The PDK used here is IHP SG13G2 with a modified .lib file: the timing, capacitance and power values were changed, while the .lef, .gds and wire RC files are unchanged. All results below are for the modified .lib, and differ from what the original PDK gives.

==> config.mk <==
export PLATFORM = ihp-sg13g2
export DESIGN_NAME = seq_fsm_ctrl
export DESIGN_NICKNAME = d
export VERILOG_FILES = /design/src/rtl/seq_fsm_ctrl_pkg.sv /design/src/rtl/seq_fsm_next.sv /design/src/rtl/seq_fsm_ctrl.sv
export SDC_FILE = /design/constraint.sdc
export NUM_CORES = 1
export LEC_CHECK = 0
export BUFFER_PORTS_ARGS = -buffer_cell sg13g2_buf_1
export CORE_UTILIZATION = 35
export DETAILED_ROUTE_END_ITERATION = 7
export LIB_FILES = /design/modified/sg13g2_stdcell_typ_1p20V_25C.lib
export MAX_ROUTING_LAYER = Metal4
export PLACE_DENSITY_LB_ADDON = 0.1
export SYNTH_ARGS = -nofsm -noshare
export SYNTH_HDL_FRONTEND = slang
export SYNTH_HIERARCHICAL = 1
export SYNTH_SLANG_ARGS = --single-unit
export TNS_END_PERCENT = 5
==> constraint.sdc <==
create_clock -name clk -period 2.8 [get_ports clk]
set_input_delay 0.14 -clock clk [delete_from_list [all_inputs] [get_ports clk]]
set_output_delay 0.14 -clock clk [all_outputs]
set_load 0.02 [all_outputs]
==> src/rtl/seq_fsm_ctrl_pkg.sv <==
// Shared encodings for the {r,x,d,b} recognizer and its controller.
package seq_fsm_ctrl_pkg;

  // Legal state encodings {r,x,d,b}
  localparam logic [3:0] S_L  = 4'b0000;
  localparam logic [3:0] S_B_ = 4'b0001;
  localparam logic [3:0] S_D_ = 4'b0010;
  localparam logic [3:0] S_A  = 4'b0100;
  localparam logic [3:0] S_B  = 4'b0101;
  localparam logic [3:0] S_D  = 4'b0110;
  localparam logic [3:0] S_BD = 4'b0111;
  localparam logic [3:0] S_BA = 4'b1101;
  localparam logic [3:0] S_DA = 4'b1110;
  localparam logic [3:0] S_X  = 4'b1111;

  // Input symbols {i1,i0}; SYM_11 is the reset symbol
  localparam logic [1:0] SYM_00 = 2'b00;
  localparam logic [1:0] SYM_01 = 2'b01;
  localparam logic [1:0] SYM_10 = 2'b10;
  localparam logic [1:0] SYM_11 = 2'b11;

  // True for the ten encodings the recognizer can legitimately hold
  function automatic logic is_legal(logic [3:0] s);
    case (s)
      S_L, S_B_, S_D_, S_A, S_B, S_D, S_BD, S_BA, S_DA, S_X: is_legal = 1'b1;
      default:                                              is_legal = 1'b0;
    endcase
  endfunction

endpackage

==> src/rtl/seq_fsm_next.sv <==
// Combinational next-state function of the recognizer; no storage here.
module seq_fsm_next
  import seq_fsm_ctrl_pkg::*;
(
  input  logic [3:0] state_i,
  input  logic [1:0] sym_i,
  output logic [3:0] next_o,
  output logic       legal_o
);

  // Table lookup: symbol 11 always returns to S_L, illegal states map to S_L
  always_comb begin
    next_o  = S_L;
    legal_o = is_legal(state_i);
    if (sym_i != SYM_11) begin
      case (state_i)
        S_L:  next_o = (sym_i == SYM_00) ? S_A  : (sym_i == SYM_01) ? S_B_ : S_D_;
        S_B_: next_o = (sym_i == SYM_00) ? S_A  : (sym_i == SYM_01) ? S_B_ : S_D;
        S_D_: next_o = (sym_i == SYM_00) ? S_A  : (sym_i == SYM_01) ? S_B  : S_D_;
        S_A:  next_o = (sym_i == SYM_00) ? S_A  : (sym_i == SYM_01) ? S_B  : S_D;
        S_B:  next_o = (sym_i == SYM_00) ? S_BA : (sym_i == SYM_01) ? S_B  : S_BD;
        S_D:  next_o = (sym_i == SYM_00) ? S_DA : (sym_i == SYM_01) ? S_BD : S_D;
        S_BD: next_o = (sym_i == SYM_00) ? S_BD : S_X;
        S_BA: next_o = (sym_i == SYM_00) ? S_BA : (sym_i == SYM_01) ? S_X  : S_BD;
        S_DA: next_o = (sym_i == SYM_00) ? S_DA : (sym_i == SYM_01) ? S_BD : S_X;
        S_X:  next_o = S_X;
        default: next_o = S_L;
      endcase
    end
  end

endmodule

==> src/rtl/seq_fsm_ctrl.sv <==
// Registered recognizer controller: paced symbol intake, accept pulse and
// saturating count, inactivity timeout and illegal-state recovery.
//
// Handshake: sym_valid may be raised at any time; a symbol is consumed on a
// clk edge where sym_valid & sym_ready are both high. sym_ready depends
// combinationally on clr and on the legality of the held state.
module seq_fsm_ctrl
  import seq_fsm_ctrl_pkg::*;
#(
  parameter int unsigned STEP_GAP = 2,
  parameter int unsigned TIMEOUT  = 1000,
  parameter int unsigned CNT_W    = 8
) (
  input  logic             clk,
  input  logic             rst_n,
  input  logic             clr,
  input  logic             sym_valid,
  input  logic [1:0]       sym,
  output logic             sym_ready,
  output logic [3:0]       state,
  output logic             hit,
  output logic [CNT_W-1:0] hit_cnt,
  output logic             tmo,
  output logic             err
);

  localparam int unsigned GAP_W  = (STEP_GAP > 1) ? $clog2(STEP_GAP + 1) : 1;
  localparam int unsigned IDLE_W = (TIMEOUT > 1) ? $clog2(TIMEOUT + 1) : 1;
  localparam logic [GAP_W-1:0]  GAP_LOAD  = GAP_W'(STEP_GAP);
  // Timeout fires on the edge that completes the TIMEOUT-th idle cycle
  localparam logic [IDLE_W-1:0] IDLE_LAST = IDLE_W'((TIMEOUT > 0) ? TIMEOUT - 1 : 0);
  localparam logic [CNT_W-1:0]  CNT_MAX   = '1;

  logic [3:0]        state_q, state_d;
  logic              ready_q, ready_d;
  logic [GAP_W-1:0]  gap_q, gap_d;
  logic [IDLE_W-1:0] idle_q, idle_d;
  logic              hit_q, hit_d;
  logic [CNT_W-1:0]  hit_cnt_q, hit_cnt_d;
  logic              tmo_q, tmo_d;
  logic              err_q, err_d;

  logic [3:0] next_state;
  logic       legal;
  logic       xfer;

  seq_fsm_next u_next (
    .state_i (state_q),
    .sym_i   (sym),
    .next_o  (next_state),
    .legal_o (legal)
  );

  assign xfer = sym_valid & sym_ready;

  // State register and all counters
  always_ff @(posedge clk or negedge rst_n) begin
    if (!rst_n) begin
      state_q   <= S_L;
      ready_q   <= 1'b1;
      gap_q     <= '0;
      idle_q    <= '0;
      hit_q     <= 1'b0;
      hit_cnt_q <= '0;
      tmo_q     <= 1'b0;
      err_q     <= 1'b0;
    end else begin
      state_q   <= state_d;
      ready_q   <= ready_d;
      gap_q     <= gap_d;
      idle_q    <= idle_d;
      hit_q     <= hit_d;
      hit_cnt_q <= hit_cnt_d;
      tmo_q     <= tmo_d;
      err_q     <= err_d;
    end
  end

  // Next state with edge priority clr > illegal > transfer > timeout > hold
  always_comb begin
    state_d   = state_q;
    ready_d   = ready_q;
    gap_d     = gap_q;
    idle_d    = idle_q;
    hit_d     = 1'b0;
    hit_cnt_d = hit_cnt_q;
    tmo_d     = 1'b0;
    err_d     = err_q;

    // Pacing gap counts down independently of the state path
    if (!ready_q) begin
      if (gap_q <= GAP_W'(1)) begin
        ready_d = 1'b1;
        gap_d   = '0;
      end else begin
        gap_d = gap_q - GAP_W'(1);
      end
    end

    if (clr) begin
      state_d   = S_L;
      ready_d   = 1'b1;
      gap_d     = '0;
      idle_d    = '0;
      hit_cnt_d = '0;
      err_d     = 1'b0;
    end else if (!legal) begin
      state_d = S_L;
      err_d   = 1'b1;
      idle_d  = '0;
    end else if (xfer) begin
      state_d = next_state;
      idle_d  = '0;
      hit_d   = (next_state == S_X) && (state_q != S_X);
      if (hit_d && (hit_cnt_q != CNT_MAX)) hit_cnt_d = hit_cnt_q + 1'b1;
      if (STEP_GAP != 0) begin
        ready_d = 1'b0;
        gap_d   = GAP_LOAD;
      end
    end else if (state_q == S_L) begin
      idle_d = '0;
    end else if ((TIMEOUT != 0) && (idle_q == IDLE_LAST)) begin
      state_d = S_L;
      tmo_d   = 1'b1;
      idle_d  = '0;
    end else begin
      idle_d = idle_q + 1'b1;
    end
  end

  // Outputs: registered flags plus the combinational ready
  always_comb begin
    sym_ready = ready_q & ~clr & legal;
    state     = state_q;
    hit       = hit_q;
    hit_cnt   = hit_cnt_q;
    tmo       = tmo_q;
    err       = err_q;
  end

endmodule

==> ihp-sg13g2_excerpts/config.mk <==
# Some lines of ihp-sg13g2/config.mk
# The design's config.mk overrides what is set with ?=.
export DONT_USE_CELLS += \
sg13g2_lgcp_1 \
sg13g2_sighold \
sg13g2_slgcp_1 \
sg13g2_dfrbp_2
export IO_PLACER_V ?= Metal2
export IO_PLACER_H ?= Metal3
export MIN_ROUTING_LAYER    ?= Metal2
export MAX_ROUTING_LAYER    ?= Metal5
==> ihp-sg13g2_excerpts/tech.lef <==
# Some lines of ihp-sg13g2/lef/sg13g2_tech.lef
LAYER Metal2
  TYPE ROUTING ;
  DIRECTION VERTICAL ;
  PITCH 0.48 ;
  WIDTH 0.20 ;
END Metal2
LAYER Metal3
  TYPE ROUTING ;
  DIRECTION HORIZONTAL ;
  PITCH 0.42 ;
  WIDTH 0.20 ;
END Metal3
LAYER Metal4
  TYPE ROUTING ;
  DIRECTION VERTICAL ;
  PITCH 0.48 ;
  WIDTH 0.20 ;
END Metal4
LAYER Metal5
  TYPE ROUTING ;
  DIRECTION HORIZONTAL ;
  PITCH 0.42 ;
  WIDTH 0.20 ;
END Metal5
# Some lines of ihp-sg13g2/lef/sg13g2_stdcell.lef
SITE CoreSite
  CLASS CORE ;
  SIZE 0.48 BY 3.78 ;
END CoreSite
==> ihp-sg13g2_excerpts/setRC.tcl <==
# Some lines of ihp-sg13g2/setRC.tcl
# kohm/um and pF/um, for estimates until the routed wires are extracted.
set_layer_rc -layer Metal2 -resistance 2.53519E-03 -capacitance 1.69121E-04
set_layer_rc -layer Metal3 -resistance 1.54329E-03 -capacitance 1.82832E-04
set_layer_rc -layer Metal4 -resistance 6.31424E-04 -capacitance 1.66454E-04
set_layer_rc -layer Metal5 -resistance 6.84051E-04 -capacitance 8.57431E-05
set_wire_rc -signal -resistance 2.07259E-03 -capacitance 1.73072E-04
set_wire_rc -clock -resistance 2.48603E-03 -capacitance 1.44812E-04
==> ihp-sg13g2_excerpts/modified/cells.lib <==
/* modified .lib: these are not the original PDK's values */
/* An excerpt, not the whole library; the values are the modified ones that the flow read. Cells:
   for some kinds of gate, the type with the most instances after synthesis (run 1). Some cells of
   the worst setup path after synthesis (run 1) are included. Some of that path's arcs have their
   delay table, with only the index points near the path's slews and loads. Where several tables fit
   an arc's edges, the slowest sets its delay; tables that set no delay on this path are left out.
   The other tables are samples, cut to their first index points. Other cells, attributes and tables
   are omitted. */
/* /design/modified/sg13g2_stdcell_typ_1p20V_25C.lib (modified) */
library (sg13g2_stdcell_typ_1p20V_25C) {
  delay_model : table_lookup;
  capacitive_load_unit (1,pf);
  leakage_power_unit : "1pW";
  time_unit : "1ns";
  voltage_unit : "1V";
  nom_voltage : 1.2;
  power_lut_template (POWER_7x7ds1) {
    variable_1 : input_transition_time;
    variable_2 : total_output_net_capacitance;
  }
  lu_table_template (TIMING_DELAY_7x7ds1) {
    variable_1 : input_net_transition;
    variable_2 : total_output_net_capacitance;
  }
  power_lut_template (passive_POWER_7x1ds1) {
    variable_1 : input_transition_time;
  }
  cell (sg13g2_a21oi_1) {
    area : 9.072;
    cell_leakage_power : 99.595;
    pin (Y) {
      direction : "output";
      function : "!((A1*A2)+B1)";
      internal_power () {
        related_pin : "B1";
        rise_power (POWER_7x7ds1) {
          index_1 ("0.0186, 0.0966, 0.174");
          index_2 ("0.001, 0.0234");
          values ( \
            "0.00134492, 0.00161325", \
            "0.00130927, 0.00146401", \
            "0.00140162, 0.0014181" \
          );
        }
      }
    }
    pin (A1) {
      direction : "input";
      capacitance : 0.00229058;
      rise_capacitance : 0.0022693;
      fall_capacitance : 0.00231186;
    }
    pin (A2) {
      direction : "input";
      capacitance : 0.00231761;
      rise_capacitance : 0.00235282;
      fall_capacitance : 0.0022824;
    }
    pin (B1) {
      direction : "input";
      capacitance : 0.0021875;
      rise_capacitance : 0.00224109;
      fall_capacitance : 0.00213392;
    }
  }
  cell (sg13g2_a221oi_1) {
    area : 14.5152;
    pin (Y) {
      direction : "output";
      function : "!((A1*A2)+(B1*B2)+C1)";
      timing () {
        related_pin : "C1";
        timing_sense : negative_unate;
        timing_type : combinational;
        when : "(!A1 * !A2 * B1 * !B2)";
        cell_fall (TIMING_DELAY_7x7ds1) {
          index_1 ("0.0186, 0.0966");
          index_2 ("0.001, 0.0234");
          values ( \
            "0.0251661, 0.0766591", \
            "0.0502462, 0.123242" \
          );
        }
      }
    }
    pin (A1) {
      direction : "input";
      capacitance : 0.00225458;
      rise_capacitance : 0.00223535;
      fall_capacitance : 0.00227381;
    }
    pin (A2) {
      direction : "input";
      capacitance : 0.00228188;
      rise_capacitance : 0.00231858;
      fall_capacitance : 0.00224518;
    }
    pin (B1) {
      direction : "input";
      capacitance : 0.00222264;
      rise_capacitance : 0.00221632;
      fall_capacitance : 0.00222897;
    }
    pin (B2) {
      direction : "input";
      capacitance : 0.00229565;
      rise_capacitance : 0.00234479;
      fall_capacitance : 0.00224651;
    }
    pin (C1) {
      direction : "input";
      capacitance : 0.00217048;
      rise_capacitance : 0.00222936;
      fall_capacitance : 0.00211161;
    }
  }
  cell (sg13g2_and4_1) {
    area : 14.5152;
    cell_leakage_power : 91.1454;
    pin (X) {
      direction : "output";
      function : "(A*B*C*D)";
      timing () {
        related_pin : "A";
        timing_sense : positive_unate;
        timing_type : combinational;
        cell_rise (TIMING_DELAY_7x7ds1) {
          index_1 ("0.0186, 0.0966");
          index_2 ("0.001, 0.0234, 0.039");
          values ( \
            "0.10468, 0.180918, 0.222841", \
            "0.132351, 0.20922, 0.251068" \
          );
        }
      }
    }
    pin (A) {
      direction : "input";
      capacitance : 0.00175363;
      rise_capacitance : 0.00174374;
      fall_capacitance : 0.00176352;
    }
    pin (B) {
      direction : "input";
      capacitance : 0.00184688;
      rise_capacitance : 0.00187239;
      fall_capacitance : 0.00182137;
    }
    pin (C) {
      direction : "input";
      capacitance : 0.00184348;
      rise_capacitance : 0.00187588;
      fall_capacitance : 0.00181108;
    }
    pin (D) {
      direction : "input";
      capacitance : 0.00184937;
      rise_capacitance : 0.00188875;
      fall_capacitance : 0.00180998;
    }
  }
  cell (sg13g2_buf_2) {
    area : 9.072;
    cell_leakage_power : 118.004;
    pin (X) {
      direction : "output";
      function : "A";
      timing () {
        related_pin : "A";
        timing_sense : positive_unate;
        timing_type : combinational;
        cell_fall (TIMING_DELAY_7x7ds1) {
          index_1 ("0.0186, 0.0966");
          index_2 ("0.001, 0.0468");
          values ( \
            "0.0787515, 0.158113", \
            "0.125554, 0.206592" \
          );
        }
      }
    }
    pin (A) {
      direction : "input";
      capacitance : 0.00196444;
      rise_capacitance : 0.00199725;
      fall_capacitance : 0.00193164;
    }
  }
  cell (sg13g2_dfrbpq_1) {
    area : 48.9888;
    cell_leakage_power : 530.937;
    pin (Q) {
      direction : "output";
      function : "IQ";
      timing () {
        related_pin : "CLK";
        timing_sense : non_unate;
        timing_type : rising_edge;
        cell_rise (TIMING_DELAY_7x7ds1) {
          index_1 ("0.0186, 0.0966");
          index_2 ("0.039, 0.0648, 0.108");
          values ( \
            "0.22779, 0.289598, 0.392404", \
            "0.260695, 0.322196, 0.42507" \
          );
        }
      }
    }
    pin (CLK) {
      direction : "input";
      capacitance : 0.00218805;
      rise_capacitance : 0.00234579;
      fall_capacitance : 0.00200402;
      internal_power () {
        rise_power (passive_POWER_7x1ds1) {
          index_1 ("0.0186, 0.0966, 0.174");
          values ( \
            "0.0055234, 0.00533025, 0.00534345" \
          );
        }
      }
    }
    pin (D) {
      direction : "input";
      capacitance : 0.0011215;
      rise_capacitance : 0.00111353;
      fall_capacitance : 0.00112948;
    }
    pin (RESET_B) {
      direction : "input";
      capacitance : 0.00401846;
      rise_capacitance : 0.00402631;
      fall_capacitance : 0.00401192;
    }
    ff (IQ,IQN) {
      clear : "RESET_B'";
      clocked_on : "CLK";
      next_state : "D";
    }
  }
  cell (sg13g2_inv_1) {
    area : 5.4432;
    cell_leakage_power : 59.853;
    pin (Y) {
      direction : "output";
      function : "!(A)";
      timing () {
        related_pin : "A";
        timing_sense : negative_unate;
        timing_type : combinational;
        cell_rise (TIMING_DELAY_7x7ds1) {
          index_1 ("0.0186, 0.0966");
          index_2 ("0.001, 0.0234");
          values ( \
            "0.0164518, 0.0679175", \
            "0.0318667, 0.101903" \
          );
        }
      }
    }
    pin (A) {
      direction : "input";
      capacitance : 0.00249468;
      rise_capacitance : 0.0025397;
      fall_capacitance : 0.00244967;
    }
  }
  cell (sg13g2_mux2_1) {
    area : 18.144;
    cell_leakage_power : 248.802;
    pin (X) {
      direction : "output";
      function : "(!S*A0)+(S*A1)";
      timing () {
        related_pin : "S";
        timing_sense : negative_unate;
        timing_type : combinational;
        when : "(A0 * !A1)";
        cell_fall (TIMING_DELAY_7x7ds1) {
          index_1 ("0.0966, 0.174");
          index_2 ("0.001, 0.0234");
          values ( \
            "0.230469, 0.318916", \
            "0.258976, 0.347265" \
          );
        }
      }
    }
    pin (A0) {
      direction : "input";
      capacitance : 0.0020298;
      rise_capacitance : 0.0020608;
      fall_capacitance : 0.0019988;
    }
    pin (A1) {
      direction : "input";
      capacitance : 0.00210577;
      rise_capacitance : 0.00213664;
      fall_capacitance : 0.00207489;
    }
    pin (S) {
      direction : "input";
      capacitance : 0.00368673;
      rise_capacitance : 0.00372051;
      fall_capacitance : 0.00365294;
    }
  }
  cell (sg13g2_nand2_1) {
    area : 7.2576;
    cell_leakage_power : 66.6214;
    pin (Y) {
      direction : "output";
      function : "!(A*B)";
    }
    pin (A) {
      direction : "input";
      capacitance : 0.00297251;
      rise_capacitance : 0.00301547;
      fall_capacitance : 0.00292955;
    }
    pin (B) {
      direction : "input";
      capacitance : 0.00306746;
      rise_capacitance : 0.00318891;
      fall_capacitance : 0.00294601;
    }
  }
  cell (sg13g2_nand4_1) {
    area : 10.8864;
    pin (Y) {
      direction : "output";
      function : "!(A*B*C*D)";
      timing () {
        related_pin : "C";
        timing_sense : negative_unate;
        timing_type : combinational;
        cell_fall (TIMING_DELAY_7x7ds1) {
          index_1 ("0.0966, 0.174");
          index_2 ("0.001, 0.0234");
          values ( \
            "0.112179, 0.307199", \
            "0.131356, 0.335092" \
          );
        }
      }
    }
    pin (A) {
      direction : "input";
      capacitance : 0.00295716;
      rise_capacitance : 0.00298954;
      fall_capacitance : 0.00292477;
    }
    pin (B) {
      direction : "input";
      capacitance : 0.00310065;
      rise_capacitance : 0.00320019;
      fall_capacitance : 0.0030011;
    }
    pin (C) {
      direction : "input";
      capacitance : 0.00311994;
      rise_capacitance : 0.00323257;
      fall_capacitance : 0.00300731;
    }
    pin (D) {
      direction : "input";
      capacitance : 0.00308932;
      rise_capacitance : 0.00321491;
      fall_capacitance : 0.00296374;
    }
  }
  cell (sg13g2_nor2_1) {
    area : 7.2576;
    cell_leakage_power : 59.7049;
    pin (Y) {
      direction : "output";
      function : "!(A+B)";
      internal_power () {
        related_pin : "B";
        rise_power (POWER_7x7ds1) {
          index_1 ("0.0186, 0.0966, 0.174");
          index_2 ("0.001, 0.0234, 0.039");
          values ( \
            "0.00124528, 0.00147819, 0.00147959", \
            "0.00119877, 0.00133699, 0.00135679", \
            "0.00128468, 0.00132466, 0.00133527" \
          );
        }
      }
    }
    pin (A) {
      direction : "input";
      capacitance : 0.0031319;
      rise_capacitance : 0.00310255;
      fall_capacitance : 0.00316126;
    }
    pin (B) {
      direction : "input";
      capacitance : 0.00300663;
      rise_capacitance : 0.00308255;
      fall_capacitance : 0.0029307;
    }
  }
  cell (sg13g2_nor2b_1) {
    area : 9.072;
    pin (Y) {
      direction : "output";
      function : "!(A+!B_N)";
      timing () {
        related_pin : "A";
        timing_sense : negative_unate;
        timing_type : combinational;
        cell_rise (TIMING_DELAY_7x7ds1) {
          index_1 ("0.0186, 0.0966");
          index_2 ("0.001, 0.0234");
          values ( \
            "0.0445057, 0.211791", \
            "0.0734002, 0.256234" \
          );
        }
      }
    }
    pin (A) {
      direction : "input";
      capacitance : 0.00301118;
      rise_capacitance : 0.0030873;
      fall_capacitance : 0.00293507;
    }
    pin (B_N) {
      direction : "input";
      capacitance : 0.00233391;
      rise_capacitance : 0.00236501;
      fall_capacitance : 0.00230281;
    }
  }
  cell (sg13g2_o21ai_1) {
    area : 9.072;
    cell_leakage_power : 117.775;
    pin (Y) {
      direction : "output";
      function : "!((A1+A2)*B1)";
      timing () {
        related_pin : "A1";
        timing_sense : negative_unate;
        timing_type : combinational;
        cell_rise (TIMING_DELAY_7x7ds1) {
          index_1 ("0.0186, 0.0966");
          index_2 ("0.001, 0.0234");
          values ( \
            "0.0474575, 0.158775", \
            "0.0676973, 0.181783" \
          );
        }
      }
    }
    pin (A1) {
      direction : "input";
      capacitance : 0.00276467;
      rise_capacitance : 0.00284063;
      fall_capacitance : 0.00268871;
    }
    pin (A2) {
      direction : "input";
      capacitance : 0.00273929;
      rise_capacitance : 0.00289258;
      fall_capacitance : 0.002586;
    }
    pin (B1) {
      direction : "input";
      capacitance : 0.0026319;
      rise_capacitance : 0.00270569;
      fall_capacitance : 0.0025581;
    }
  }
  cell (sg13g2_or3_1) {
    area : 12.7008;
    cell_leakage_power : 92.6615;
    pin (X) {
      direction : "output";
      function : "(A+B+C)";
      timing () {
        related_pin : "A";
        timing_sense : positive_unate;
        timing_type : combinational;
        cell_rise (TIMING_DELAY_7x7ds1) {
          index_1 ("0.0186, 0.0966, 0.174");
          index_2 ("0.001, 0.0234, 0.039");
          values ( \
            "0.0568096, 0.116333, 0.154798", \
            "0.092789, 0.15266, 0.191089", \
            "0.11725, 0.178082, 0.216478" \
          );
        }
      }
    }
    pin (A) {
      direction : "input";
      capacitance : 0.00212727;
      rise_capacitance : 0.00213594;
      fall_capacitance : 0.0021186;
    }
    pin (B) {
      direction : "input";
      capacitance : 0.00207266;
      rise_capacitance : 0.00210279;
      fall_capacitance : 0.00204252;
    }
    pin (C) {
      direction : "input";
      capacitance : 0.00197053;
      rise_capacitance : 0.0020495;
      fall_capacitance : 0.00189156;
    }
  }
  cell (sg13g2_xor2_1) {
    area : 14.5152;
    cell_leakage_power : 203.299;
    pin (X) {
      direction : "output";
      function : "(A^B)";
      timing () {
        related_pin : "A";
        timing_sense : non_unate;
        timing_type : combinational;
        cell_rise (TIMING_DELAY_7x7ds1) {
          index_1 ("0.0186, 0.0966, 0.174");
          index_2 ("0.001, 0.0234");
          values ( \
            "0.0781058, 0.253587", \
            "0.116162, 0.29761", \
            "0.139451, 0.334668" \
          );
        }
      }
    }
    pin (A) {
      direction : "input";
      capacitance : 0.00499838;
      rise_capacitance : 0.00505788;
      fall_capacitance : 0.00493889;
    }
    pin (B) {
      direction : "input";
      capacitance : 0.00446798;
      rise_capacitance : 0.00453859;
      fall_capacitance : 0.00439737;
    }
  }
}
(results with the modified .lib)
== Yosys cells after proc, flatten, opt, wreduce, memory -nomap -nowiden ==
Memory sizes are Yosys's and may differ from the RTL's.
Cells that the tools add are included.

* Register bits after elaboration: 28
* Bits in read-only memories: 16
* Memories: 1

* Add/subtract/negate cells: 3
* Order comparisons: 1
* Equal/unequal tests: 18
* Mux-type cells: 53
* Bitwise operators: 4
* Reductions and logical operators: 9

{| class="wikitable"
|+ Memories
! name !! words !! bits a word !! rd ports !! clocked after Yosys merged registers in !! write ports !! RTL line !! RTL
|-
| (no name shown) || 16 || 1 || 1 || 0 || 0 || seq_fsm_ctrl_pkg.sv:24 || <nowiki>case (s)</nowiki>
|}

{| class="wikitable"
|+ Operators with widths
! operator !! count
|-
| $mux W4 || 17
|-
| $mux W10 || 5
|-
| $pmux W4 S10 || 1
|-
| $mux W8 || 4
|-
| $eq A4 B3 Y1 const B || 4
|-
| $eq A4 B4 Y1 const B || 4
|-
| $mux W1 || 16
|-
| $mux W2 || 8
|-
| $add A10 B1 Y10 const B || 1
|-
| $eq A10 B10 Y1 const B || 1
|-
| $add A8 B1 Y8 const B || 1
|-
| $ne A4 B4 Y1 const B || 2
|-
| $ne A8 B8 Y1 const B || 1
|-
| $mux W3 || 2
|-
| $reduce_bool A2 Y1 || 3
|-
| $eq A4 B1 Y1 const B || 1
|-
| $eq A4 B2 Y1 const B || 1
|-
| $logic_not A4 Y1 || 1
|-
| $ne A2 B2 Y1 const B || 2
|-
| $ne A4 B2 Y1 const B || 1
|-
| $and A1 B1 Y1 || 3
|-
| $reduce_and A3 Y1 || 1
|-
| $eq A2 B1 Y1 const B || 1
|-
| $le A2 B1 Y1 const B || 1
|-
| other kinds (5) || 6
|}

== Depth between registers and ports, before layout ==
Gate-level depths: netlist (run 1).

* Depth after elaboration: 12
* Mapped depth: 10

== Hierarchy ==
Netlist (run 1), hierarchy kept.

{| class="wikitable"
|+ Modules (own cells, without submodules)
! module !! instances !! cells each !! area an instance (sq um)
|-
| seq_fsm_ctrl || 1 || 150 || 2616.4
|-
| seq_fsm_next || 1 || 39 || 415.5
|}

== Worst setup path after synthesis (run 1) ==
Ideal clock, no wire load.

* Path kind: reg-to-reg
* From: register state_q[1], in the netlist state[1]
* To: register hit_cnt_q[3], in the netlist hit_cnt[3]
* Data arrival time: 1455 ps
* Setup slack: 1237 ps
* Stages on the path, launching flop included: 10
* Path buffers: 2
* Path through: dfrbpq_1 buf_8 nand2_1 nor3_1 a221oi_1 nor2b_1 nand4_1 buf_2 nor4_2 mux2_1

* Longest elaborated chain between the ends: 8
* Elaborated cells between the ends (all ways): 23
* Classes of those cells: eq/ne (11); mux (2); bitwise (2); reduce/logical (7); memory (1)

{| class="wikitable"
|+ Ends and longest elaborated chain
! what !! RTL line !! RTL
|-
| start, declared || seq_fsm_ctrl.sv:34 || <nowiki>logic [3:0] state_q, state_d;</nowiki>
|-
| start signal, assigned || seq_fsm_ctrl.sv:68 || <nowiki>state_q <= state_d;</nowiki>
|-
| $eq A4 B4 Y1 (tied with other cells) || seq_fsm_next.sv:16 || <nowiki>case (state_i)</nowiki>
|-
| $pmux W4 S10 * || seq_fsm_next.sv:16 ||
|-
| $mux W4 * || seq_fsm_next.sv:15 || <nowiki>if (sym_i != SYM_11) begin</nowiki>
|-
| via next_state[3] || seq_fsm_ctrl.sv:43 || <nowiki>logic [3:0] next_state;</nowiki>
|-
| $eq A4 B4 Y1 * || seq_fsm_ctrl.sv:114 || <nowiki>hit_d = (next_state == S_X) && (state_q != S_X);</nowiki>
|-
| $logic_and A1 B1 Y1 * || seq_fsm_ctrl.sv:114 ||
|-
| $logic_and A1 B1 Y1 * || seq_fsm_ctrl.sv:115 || <nowiki>if (hit_d && (hit_cnt_q != CNT_MAX)) hit_cnt_d = hit_cnt_q + 1'b1;</nowiki>
|-
| $reduce_bool A2 Y1 (no line) * || -- ||
|-
| $reduce_and A3 Y1 (no line) * || -- ||
|-
| end signal, assigned || seq_fsm_ctrl.sv:73 || <nowiki>hit_cnt_q <= hit_cnt_d;</nowiki>
|-
| end, declared || seq_fsm_ctrl.sv:39 || <nowiki>logic [CNT_W-1:0] hit_cnt_q, hit_cnt_d;</nowiki>
|}

The timed path passes the listed nets; every way through them passes the cells marked *.
A chain may end at the register's enable or synchronous reset.

== Final worst setup path (run 1) ==
Same ends and word-level chain as after synthesis.

== Cells and area after synthesis (run 1), for the excerpt's cell types ==
{| class="wikitable"
|+ Instances and area
! cell type !! count !! area (sq um)
|-
| dfrbpq_1 || 28 || 1371.7
|-
| nor2_1 || 21 || 152.4
|-
| nand2_1 || 14 || 101.6
|-
| inv_1 || 13 || 70.8
|-
| a21oi_1 || 12 || 108.9
|-
| o21ai_1 || 10 || 90.7
|-
| nand4_1 || 8 || 87.1
|-
| xor2_1 || 7 || 101.6
|-
| buf_2 || 6 || 54.4
|-
| mux2_1 || 5 || 90.7
|-
| nor2b_1 || 5 || 45.4
|-
| a221oi_1 || 3 || 43.5
|-
| and4_1 || 3 || 43.5
|-
| or3_1 || 2 || 25.4
|-
| other types (19) || 52 || 644.1
|-
| all cells || 189 || 3031.8
|}

== Slew, load and delay along the worst setup path after synthesis (run 1) ==
Ideal clock, no wire load.

* Path kind: reg-to-reg
* Launch clock arrival: 0.0000 ns

{| class="wikitable"
|+ Arc by arc
! cell type !! timing arc !! transitions !! slew at the input (ns) !! fanout !! output load (pF) !! arc delay (ns)
|-
| dfrbpq_1 || CLK to Q || rise to rise || 0.0000 || 6 || 0.0397 || 0.2217
|-
| buf_8 || A to X || rise to rise || 0.1450 || 10 || 0.0276 || 0.1545
|-
| nand2_1 || B to Y || rise to fall || 0.0425 || 3 || 0.0075 || 0.0757
|-
| nor3_1 || C to Y || fall to rise || 0.0607 || 1 || 0.0022 || 0.1003
|-
| a221oi_1 || C1 to Y || rise to fall || 0.0939 || 1 || 0.0029 || 0.0556
|-
| nor2b_1 || A to Y || fall to rise || 0.0902 || 3 || 0.0081 || 0.1288
|-
| nand4_1 || C to Y || rise to fall || 0.1209 || 1 || 0.0019 || 0.1264
|-
| buf_2 || A to X || fall to fall || 0.0897 || 7 || 0.0299 || 0.1725
|-
| nor4_2 || B to Y || fall to rise || 0.0759 || 1 || 0.0037 || 0.1782
|-
| mux2_1 || S to X || rise to fall || 0.1251 || 1 || 0.0011 || 0.2415
|}

* Data arrival time: 1.4552 ns
* Data required time: 2.6922 ns
* Setup slack: 1.2370 ns

(results with the modified .lib)
==> out/qor.csv, run 1 <==
metric,value,unit
nNetsFinal,222,
worstHoldPathType,primary input to flop,
clock-root-buffer,buf_4,
timing.final.max_slew_violations,0,
drv_fanout,0,
power.density,140.3,nW/um^2
crit_fanout,7,
clock_latency,0.25,ns
std_cell_rows,24,
timing.setup.tns,0,ns
cp-start-kind,flop,
setup_slack,0.6764,ns
multi_input_area,1383,sq um
core_area,8404,sq um
postCtsHoldBufs,0,
grt_remaining_overflow,0,
relSlewSlack,79.05,%
clock_sinks,28,
antenna_found_initial,0,
clock_skew,0.006374,ns
place.gp.congestion,0.5819,
cts.clk_slew.worst_paths,0.06,ns
synth.cell_area,3032,sq um
seqCellArea,1372,sq um
period_share,75.84,%
drt-vias-per-instance,6.383,
drt-wirelength-per-cell,24.47,microns
post-route-cell-area,3144,sq um
grt_pass1_wl,8.784,mm
maxCapViolCount,0,
yosysSeqAreaShare,45.24,%
end_kind,flop,
die_area,16400,sq um
dp_cells,209,
area_delta_synth_final,3.711,%
max_clock_freq,470.9,MHz
min_period,2.124,ns
crit_chain,buf_1 -> buf_1 -> xnor2_1 -> nand2_1 -> a221oi_1 -> nor2b_1 -> nand4_1 -> nor4_2 -> mux2_1,
synth.distinct_cells,33,
drive_above_1_share,5.140,%
initial_core_util,36.08,%
fin_cells,214,
final_cell_mix,"buf_1, dfrbpq_1, nor2_1",
dp_hpwl,4.094,mm
num_vias,1366,
final_common_cell,buf_1,
p_leak,259.3,nW
place_area,3072,sq um
fin_hold_ws,0.1453,ns
cpMostUsedCell,buf_1,
cts_max_level,2,
drtPass1Iterations,4,
yosysWarnings,4,
die_width,128.1,microns
hold_viol,0,
reg2reg_setup_slack,0.68,ns
crit_slowest_cell,nand4_1,
cts.repair.resized,0,
cts_tree,done,
crit_type,flop to flop,
drc,0,
num_antenna_cells,0,
port_buffers,21,
dpl_worst_slack,0.7317,ns
critPathMaxStageDelay,0.49,ns
die_y,128.1,microns
routed_wl,5.237,mm
crit_arrival,2.28,ns
rsz0062_at_grt,false,
grt_start_max_net_pins,9,
groute.usage.overall,6.547,%
postSynthCellCount,189,
ys_ff_latch,28,
tightestPinTransition,0.5253,ns
crit_required,2.95,ns
post-cts-setup-buffer-count,0,
grt_pass1_vias,1440,
status,"finished, final reports clean",
setup_violations,0,
tapCellCount,0,
cts_made_buffers,5,
syn_area_per_cell,16.04,sq um
synth-main-ff-cell,dfrbpq_1,
fillers,552,
postRouteAntennaNets,0,
ios,22,
ir_drop,1.057,mV
clockBufferDepth,2,
syn-num-nets,195,
first_iter_violations,72,
-- synthesized netlist by cell type (5+ instances only) --
| cell type | number | area share, % |
|---|---|---|
| nand4_1 | 8 | 2.9 |
| mux2_1 | 5 | 3.0 |
| nor2_1 | 21 | 5.0 |
| inv_1 | 13 | 2.3 |
| nand2_1 | 14 | 3.4 |
| nor2b_1 | 5 | 1.5 |
| o21ai_1 | 10 | 3.0 |
| buf_2 | 6 | 1.8 |
| xor2_1 | 7 | 3.4 |
| nand3_1 | 10 | 3.0 |
| dfrbpq_1 | 28 | 45 |
| a21oi_1 | 12 | 3.6 |
| nand2b_1 | 6 | 1.8 |
-- sequential cells by signal, summed over array words and instances (netlist names) --
name and cells:
idle_q 10, hit_cnt 8, state 4, gap_q 2
err 1, hit 1, ready_q 1, tmo 1
-- worst max-delay path, delay by kind of cell (launching register included) --
family,cells,cell delay (ns)
multiplexers,1,0.27
AND/OR/NAND/NOR,4,0.99
flip-flops,1,0.21
XOR/XNOR,1,0.12
buffers and inverters,2,0.37
AO/OA/AOI/OAI,1,0.07
-- layer usage --
layer / GRT usage, % / wire, microns / vias to the layer above
Metal5: - / 0 / -
Metal4: 0 / 40 / 0
Metal3: 6.689 / 2061 / 12
Metal2: 12.91 / 3135 / 635
Metal1: - / - / 719
-- area by class of cell --
class | count | share of cell area [%]
Multi-Input combinational cell | 134 | 43.97
Sequential cell | 28 | 43.62
Timing Repair Buffer | 34 | 7.848
Clock buffer | 5 | 2.308
Inverter | 13 | 2.250
-- power breakdown --
part / total (mW) / switching (mW) / internal [mW]
combinational: 0.0362 / 0.0260 / 0.0102
clock: 0.130 / 0.0709 / 0.0592
sequential: 0.275 / 0.00318 / 0.271
-- metrics by stage --
| step | utilization (%) | total power [mW] |
|---|---|---|
| finish | 37.41 | 0.4412 |
| detailed placement | 36.55 | 0.3158 |
| floorplan | - | 0.3062 |
| global route | 37.41 | 0.4660 |
| global placement | 36.55 | 0.3155 |
| CTS | 37.41 | 0.4483 |
-- logic make-up after synthesis --
family / Yosys count / share of synthesized area, %
flops: 28 / 45.24
simple gates: 91 / 28.55
mux: 5 / 2.992
compound gates: 27 / 8.796
xor+xnor: 11 / 5.266
buf+inv: 27 / 9.156
-- path summary, 6_finish.rpt --
kind,from,depth (start not counted),endpoint
min in group asynchronous,rst_n,1,idle_q[6]
max in group asynchronous,rst_n,3,state[3]
min,clr,2,ready_q
max,state[1],9,hit_cnt[3]
min reg2reg,err,2,err
max reg2reg,state[1],9,hit_cnt[3]
(Power assumes the default switching activity.)
==> inputs of run 2 (changes only) <==
clock period = 2.2 ns   (was 2.8 ns; I/O delays follow)
(results with the modified .lib)
==> run 2 against run 1 <==
Global-route usage decreased by 0.18 points. Combinational power increased by 30%. Highest routed layer unchanged. Critical path type unchanged. Largest cell class unchanged. Clock power increased by 28%.
==> out/qor.csv, run 2 (same netlist as run 1, synthesis figures left out) <==
metric,value,unit
cp-start-kind,flop,
cpMostUsedCell,buf_1,
crit_arrival,2.05,ns
drive_above_1_share,5.046,%
hold_viol,0,
end_kind,flop,
cts.repair.resized,0,
grt_pass1_wl,8.373,mm
crit_slowest_cell,mux2_1,
tapCellCount,0,
place_area,3101,sq um
antenna_found_initial,0,
swShare,22.85,%
holdPathStages,2,
maxCapViolCount,0,
cts.clk_slew.worst_paths,0.06,ns
min_from,clr,
rsz0062_at_grt,false,
drt-wirelength-per-cell,23.43,microns
status,"finished, final reports clean",
final_common_cell,buf_1,
p_sw,0.1287,mW
power,0.5632,mW
seq_power_share,61.9,%
cts_max_level,2,
dp_cells,213,
ios,22,
postCtsHoldBufs,0,
nNetsFinal,226,
drt-vias-per-instance,6.124,
std_cell_rows,24,
worstSetupPathDepth,10,
p_int,0.4343,mW
drtPass1Iterations,4,
place.gp.congestion,0.5893,
post-route-cell-area,3173,sq um
timing.setup.tns,0,ns
die_y,128.1,microns
cts_made_buffers,5,
crit_path_end,hit_cnt[3],
utilization,37.76,%
post-cts-setup-buffer-count,0,
crit_required,2.36,ns
min_period,1.898,ns
largest_reg_flops,10,
relSlewSlack,85.51,%
final_cell_mix,"buf_1, dfrbpq_1, nor2_1",
critPathMaxStageDelay,0.26,ns
cp-startpoint,state[0],
grt_remaining_overflow,0,
clock_latency,0.25,ns
crit_fanout,7,
initial_core_util,36.08,%
drv_fanout,0,
ir_drop,0.9737,mV
timing.final.max_slew_violations,0,
first_iter_violations,78,
reg2reg_depth,10,
postRouteAntennaNets,0,
path_delay_family,buffers and inverters,
regMostFlops,idle_q,
drc,0,
num_vias,1335,
grt_start_max_net_pins,9,
worstHoldPathType,primary input to flop,
power.share.clock,29.7,%
clock_sinks,28,
regToRegEndpoint,hit_cnt[3],
dp_hpwl,3.993,mm
power.density,177.5,nW/um^2
grt_pass1_vias,1341,
tightestPinTransition,0.3634,ns
area_delta_synth_final,4.668,%
die_area,16400,sq um
p_leak,259.0,nW
clock_skew,0.005482,ns
cts_tree,done,
core_area,8404,sq um
die_width,128.1,microns
groute.usage.overall,6.371,%
max_clock_freq,527.0,MHz
port_buffers,21,
crit_type,flop to flop,
reg2reg_setup_slack,0.30,ns
num_antenna_cells,0,
clockBufferDepth,2,
crit_buf_inv,3,
crit_chain,buf_1 -> buf_1 -> xnor2_1 -> nand2_1 -> a221oi_1 -> nor2b_1 -> nand4_1 -> buf_1 -> nor4_2 -> mux2_1,
r2r_start,state[0],
setup_violations,0,
period_share,86.26,%
clock-root-buffer,buf_4,
fin_cells,218,
routed_wl,5.107,mm
combPwrFrac,8.4,%
run 2: cell type report:
class / count / area, sq um
Clock buffer: 5 / 72.58
Fill cell: 543 / 5231
Inverter: 13 / 70.76
Multi-Input combinational cell: 134 / 1383
Sequential cell: 28 / 1372
Timing Repair Buffer: 38 / 275.8
run 2: worst min path at each step:
stage	endpoint	slack, ns
after floorplan	err	0.19
after global placement	err	0.24
after CTS	err	0.12
final	gap_q[1]	0.12
after global routing	ready_q	0.13
after detailed placement	err	0.25
run 2: routing by layer:
| metal | GRT usage [%] | routed length (microns) | vias up | share of wire [%] |
|---|---|---|---|---|
| Metal2 | 13.23 | 3065 | 592 | 60 |
| Metal4 | 0 | 62 | 0 | 1.2 |
| Metal5 | - | 0 | - | 0 |
| Metal1 | - | - | 728 | - |
| Metal3 | 6.000 | 1979 | 15 | 39 |
run 2: stage by stage:
stage	setup slack, ns	hold slack, ns
2_1_floorplan	0.6370	0.1934
3_3_place_gp	0.3916	0.2406
3_5_place_dp	0.3227	0.2497
4_1_cts	0.3251	0.1199
5_1_grt	0.1120	0.1277
6_report	0.3024	0.1233
run 2: worst register-to-register path: stages (launching register included):
cell and delay [ns]:
dfrbpq_1 0.19, buf_1 0.17, buf_1 0.18, xnor2_1 0.13, nand2_1 0.05, a221oi_1 0.07, nor2b_1 0.16, nand4_1 0.14
buf_1 0.23, nor4_2 0.22, mux2_1 0.26
run 2: power by group through the flow:
stage | registers [mW] | clock network [mW] | logic [mW]
final | 0.349 | 0.167 | 0.0471
after global routing | 0.348 | 0.197 | 0.0554
after CTS | 0.349 | 0.176 | 0.0477
after floorplan | 0.357 | 0 | 0.0329
after detailed placement | 0.355 | 0 | 0.0474
after global placement | 0.355 | 0 | 0.0470
==> inputs of run 3 (changes only) <==
SYNTH_HIERARCHICAL = unset   (was 1)
(results with the modified .lib)
==> run 3 against run 2 <==
Combinational power rose by 9.3%. Hold slack got worse by 0.077 ns. Total power grew 1.6%. Clock skew is 0.00068 ns higher. Clock power rose by 2%. Via count up 12%. Fmax grew 37%. Critical path type unchanged. Global-route usage rose by 0.37 points. Critical endpoint is now idle_q[8]. Cell area shrank 0.46%. Routed wire length is 9.4% higher. Highest routed layer unchanged. Non-clock buffer count decreased by 3.
==> out/qor.csv, run 3 <==
metric,value,unit
crit_arrival,1.52,ns
syn_area_per_cell,15.45,sq um
ios,22,
end_kind,flop,
grt_remaining_overflow,0,
critPathMaxStageDelay,0.34,ns
timing.final.max_slew_violations,0,
cts_max_level,2,
routed_wl,5.589,mm
fillers,553,
groute.usage.overall,6.744,%
syn-num-nets,205,
die_area,16570,sq um
synthTopCellsByArea,"dfrbpq_1, o21ai_1, nand4_1, a21oi_1, nor2_1",
min_period,1.389,ns
tightestPinTransition,0.3658,ns
cts_made_buffers,5,
largest_reg_flops,10,
postCtsHoldBufs,0,
grt_start_max_net_pins,9,
synth_top_area_share,44.60,%
crit_type,flop to flop,
port_buffers,21,
core_area,8448,sq um
area_delta_synth_final,2.714,%
nNetsFinal,234,
power.density,181.2,nW/um^2
status,"finished, final reports clean",
rsz0062_at_grt,false,
period_share,63.15,%
relSlewSlack,85.41,%
crit_required,2.33,ns
setup_violations,0,
drtPass1Iterations,4,
reg2reg_setup_slack,0.81,ns
hold_viol,0,
crit_slowest_cell,nand4_1,
drc,0,
place.gp.congestion,0.5783,
cp-start-kind,flop,
drive_above_1_share,3.540,%
grt_pass1_vias,1500,
p_leak,260.7,nW
num_antenna_cells,0,
drt-vias-per-instance,6.588,
utilization,37.39,%
tapCellCount,0,
maxCapViolCount,0,
synthTopCellsByCount,"dfrbpq_1, o21ai_1, nor2_1",
crit_chain,buf_1 -> a21oi_2 -> or2_2 -> nand4_1 -> nand2b_2 -> nor2_1,
post-cts-setup-buffer-count,0,
grt_pass1_wl,9.028,mm
cts.clk_slew.worst_paths,0.06,ns
clock_latency,0.25,ns
std_cell_rows,24,
max_clock_freq,719.8,MHz
num_vias,1489,
yosysWarnings,1,
clock-root-buffer,buf_4,
clock_sinks,28,
crit_fanout,7,
postRouteAntennaNets,0,
ir_drop,0.9787,mV
cts_tree,done,
final_common_cell,buf_1,
die_y,128.7,microns
dp_hpwl,4.292,mm
synth.cell_area,3075,sq um
initial_core_util,36.40,%
ys_ff_latch,28,
first_iter_violations,88,
cts.repair.resized,0,
drt-wirelength-per-cell,24.73,microns
die_width,128.7,microns
synth-main-ff-cell,dfrbpq_1,
drv_fanout,0,
postSynthCellCount,199,
synth.distinct_cells,30,
yosys.area.top_type,dfrbpq_1,
worstHoldPathType,primary input to flop,
yosysSeqAreaShare,44.60,%
timing.setup.tns,0,ns
regMostFlops,idle_q,
clock_skew,0.006165,ns
yosysMostFrequentCell,dfrbpq_1,
clockBufferDepth,2,
final_cell_mix,"buf_1, dfrbpq_1, o21ai_1",
antenna_found_initial,0,
[run 3: final timing paths]
check	end	start	cells past startpoint
hold reg to reg	err	err	2
max in group asynchronous	idle_q[1]	rst_n	3
min in group asynchronous	hit_cnt[2]	rst_n	1
hold / removal	err	clr	2
setup / recovery	idle_q[8]	state[1]	6
setup reg to reg	idle_q[8]	state[1]	6
[run 3: layout make-up]
type	instances	area (sq um)	share of cell area [%]
Clock buffer	5	72.58	2.298
Inverter	15	81.65	2.585
Multi-Input combinational cell	143	1379	43.65
Sequential cell	28	1372	43.42
Timing Repair Buffer	35	254.0	8.041
[run 3: routing by layer]
layer	routed length [microns]	track usage [%]	vias to the layer above
Metal1	-	-	765
Metal2	2881	11.95	692
Metal3	2570	7.921	32
Metal4	137	0	0
Metal5	0	-	-
[run 3: power breakdown]
group	switching, mW	internal (mW)	total (mW)
logic	0.0373	0.0142	0.0515
clock network	0.0953	0.0754	0.171
registers	0.00374	0.346	0.350
total	0.136	0.436	0.572
[run 3: kinds of logic after synthesis]
group / share of synthesized area, %
AOI/OAI and AO/OA: 14.51
buffers and inverters: 10.56
xor gates and xnor gates: 3.776
DFF: 44.60
and+or+nand+nor: 26.55
[run 3: through the flow]
step	hold slack, ns	instance area [sq um]	power (mW)	std cells	setup slack, ns
floorplan	0.1934	3075	0.3920	199	1.023
global route	0.04211	3159	0.6068	226	0.6522
detailed placement	0.2473	3086	0.4083	221	0.7725
finish	0.04590	3159	0.5723	226	0.8107
global placement	0.2427	3086	0.4076	221	0.7793
CTS	0.03775	3159	0.5814	226	0.7594
[run 3: critical path: cells and delay by family, from the launching register on]
kind                   cells  cell delay (ns)
AND/OR/NAND/NOR            4             0.81
flip-flops                 1             0.19
buffers and inverters      1             0.17
AO/OA/AOI/OAI              1             0.10
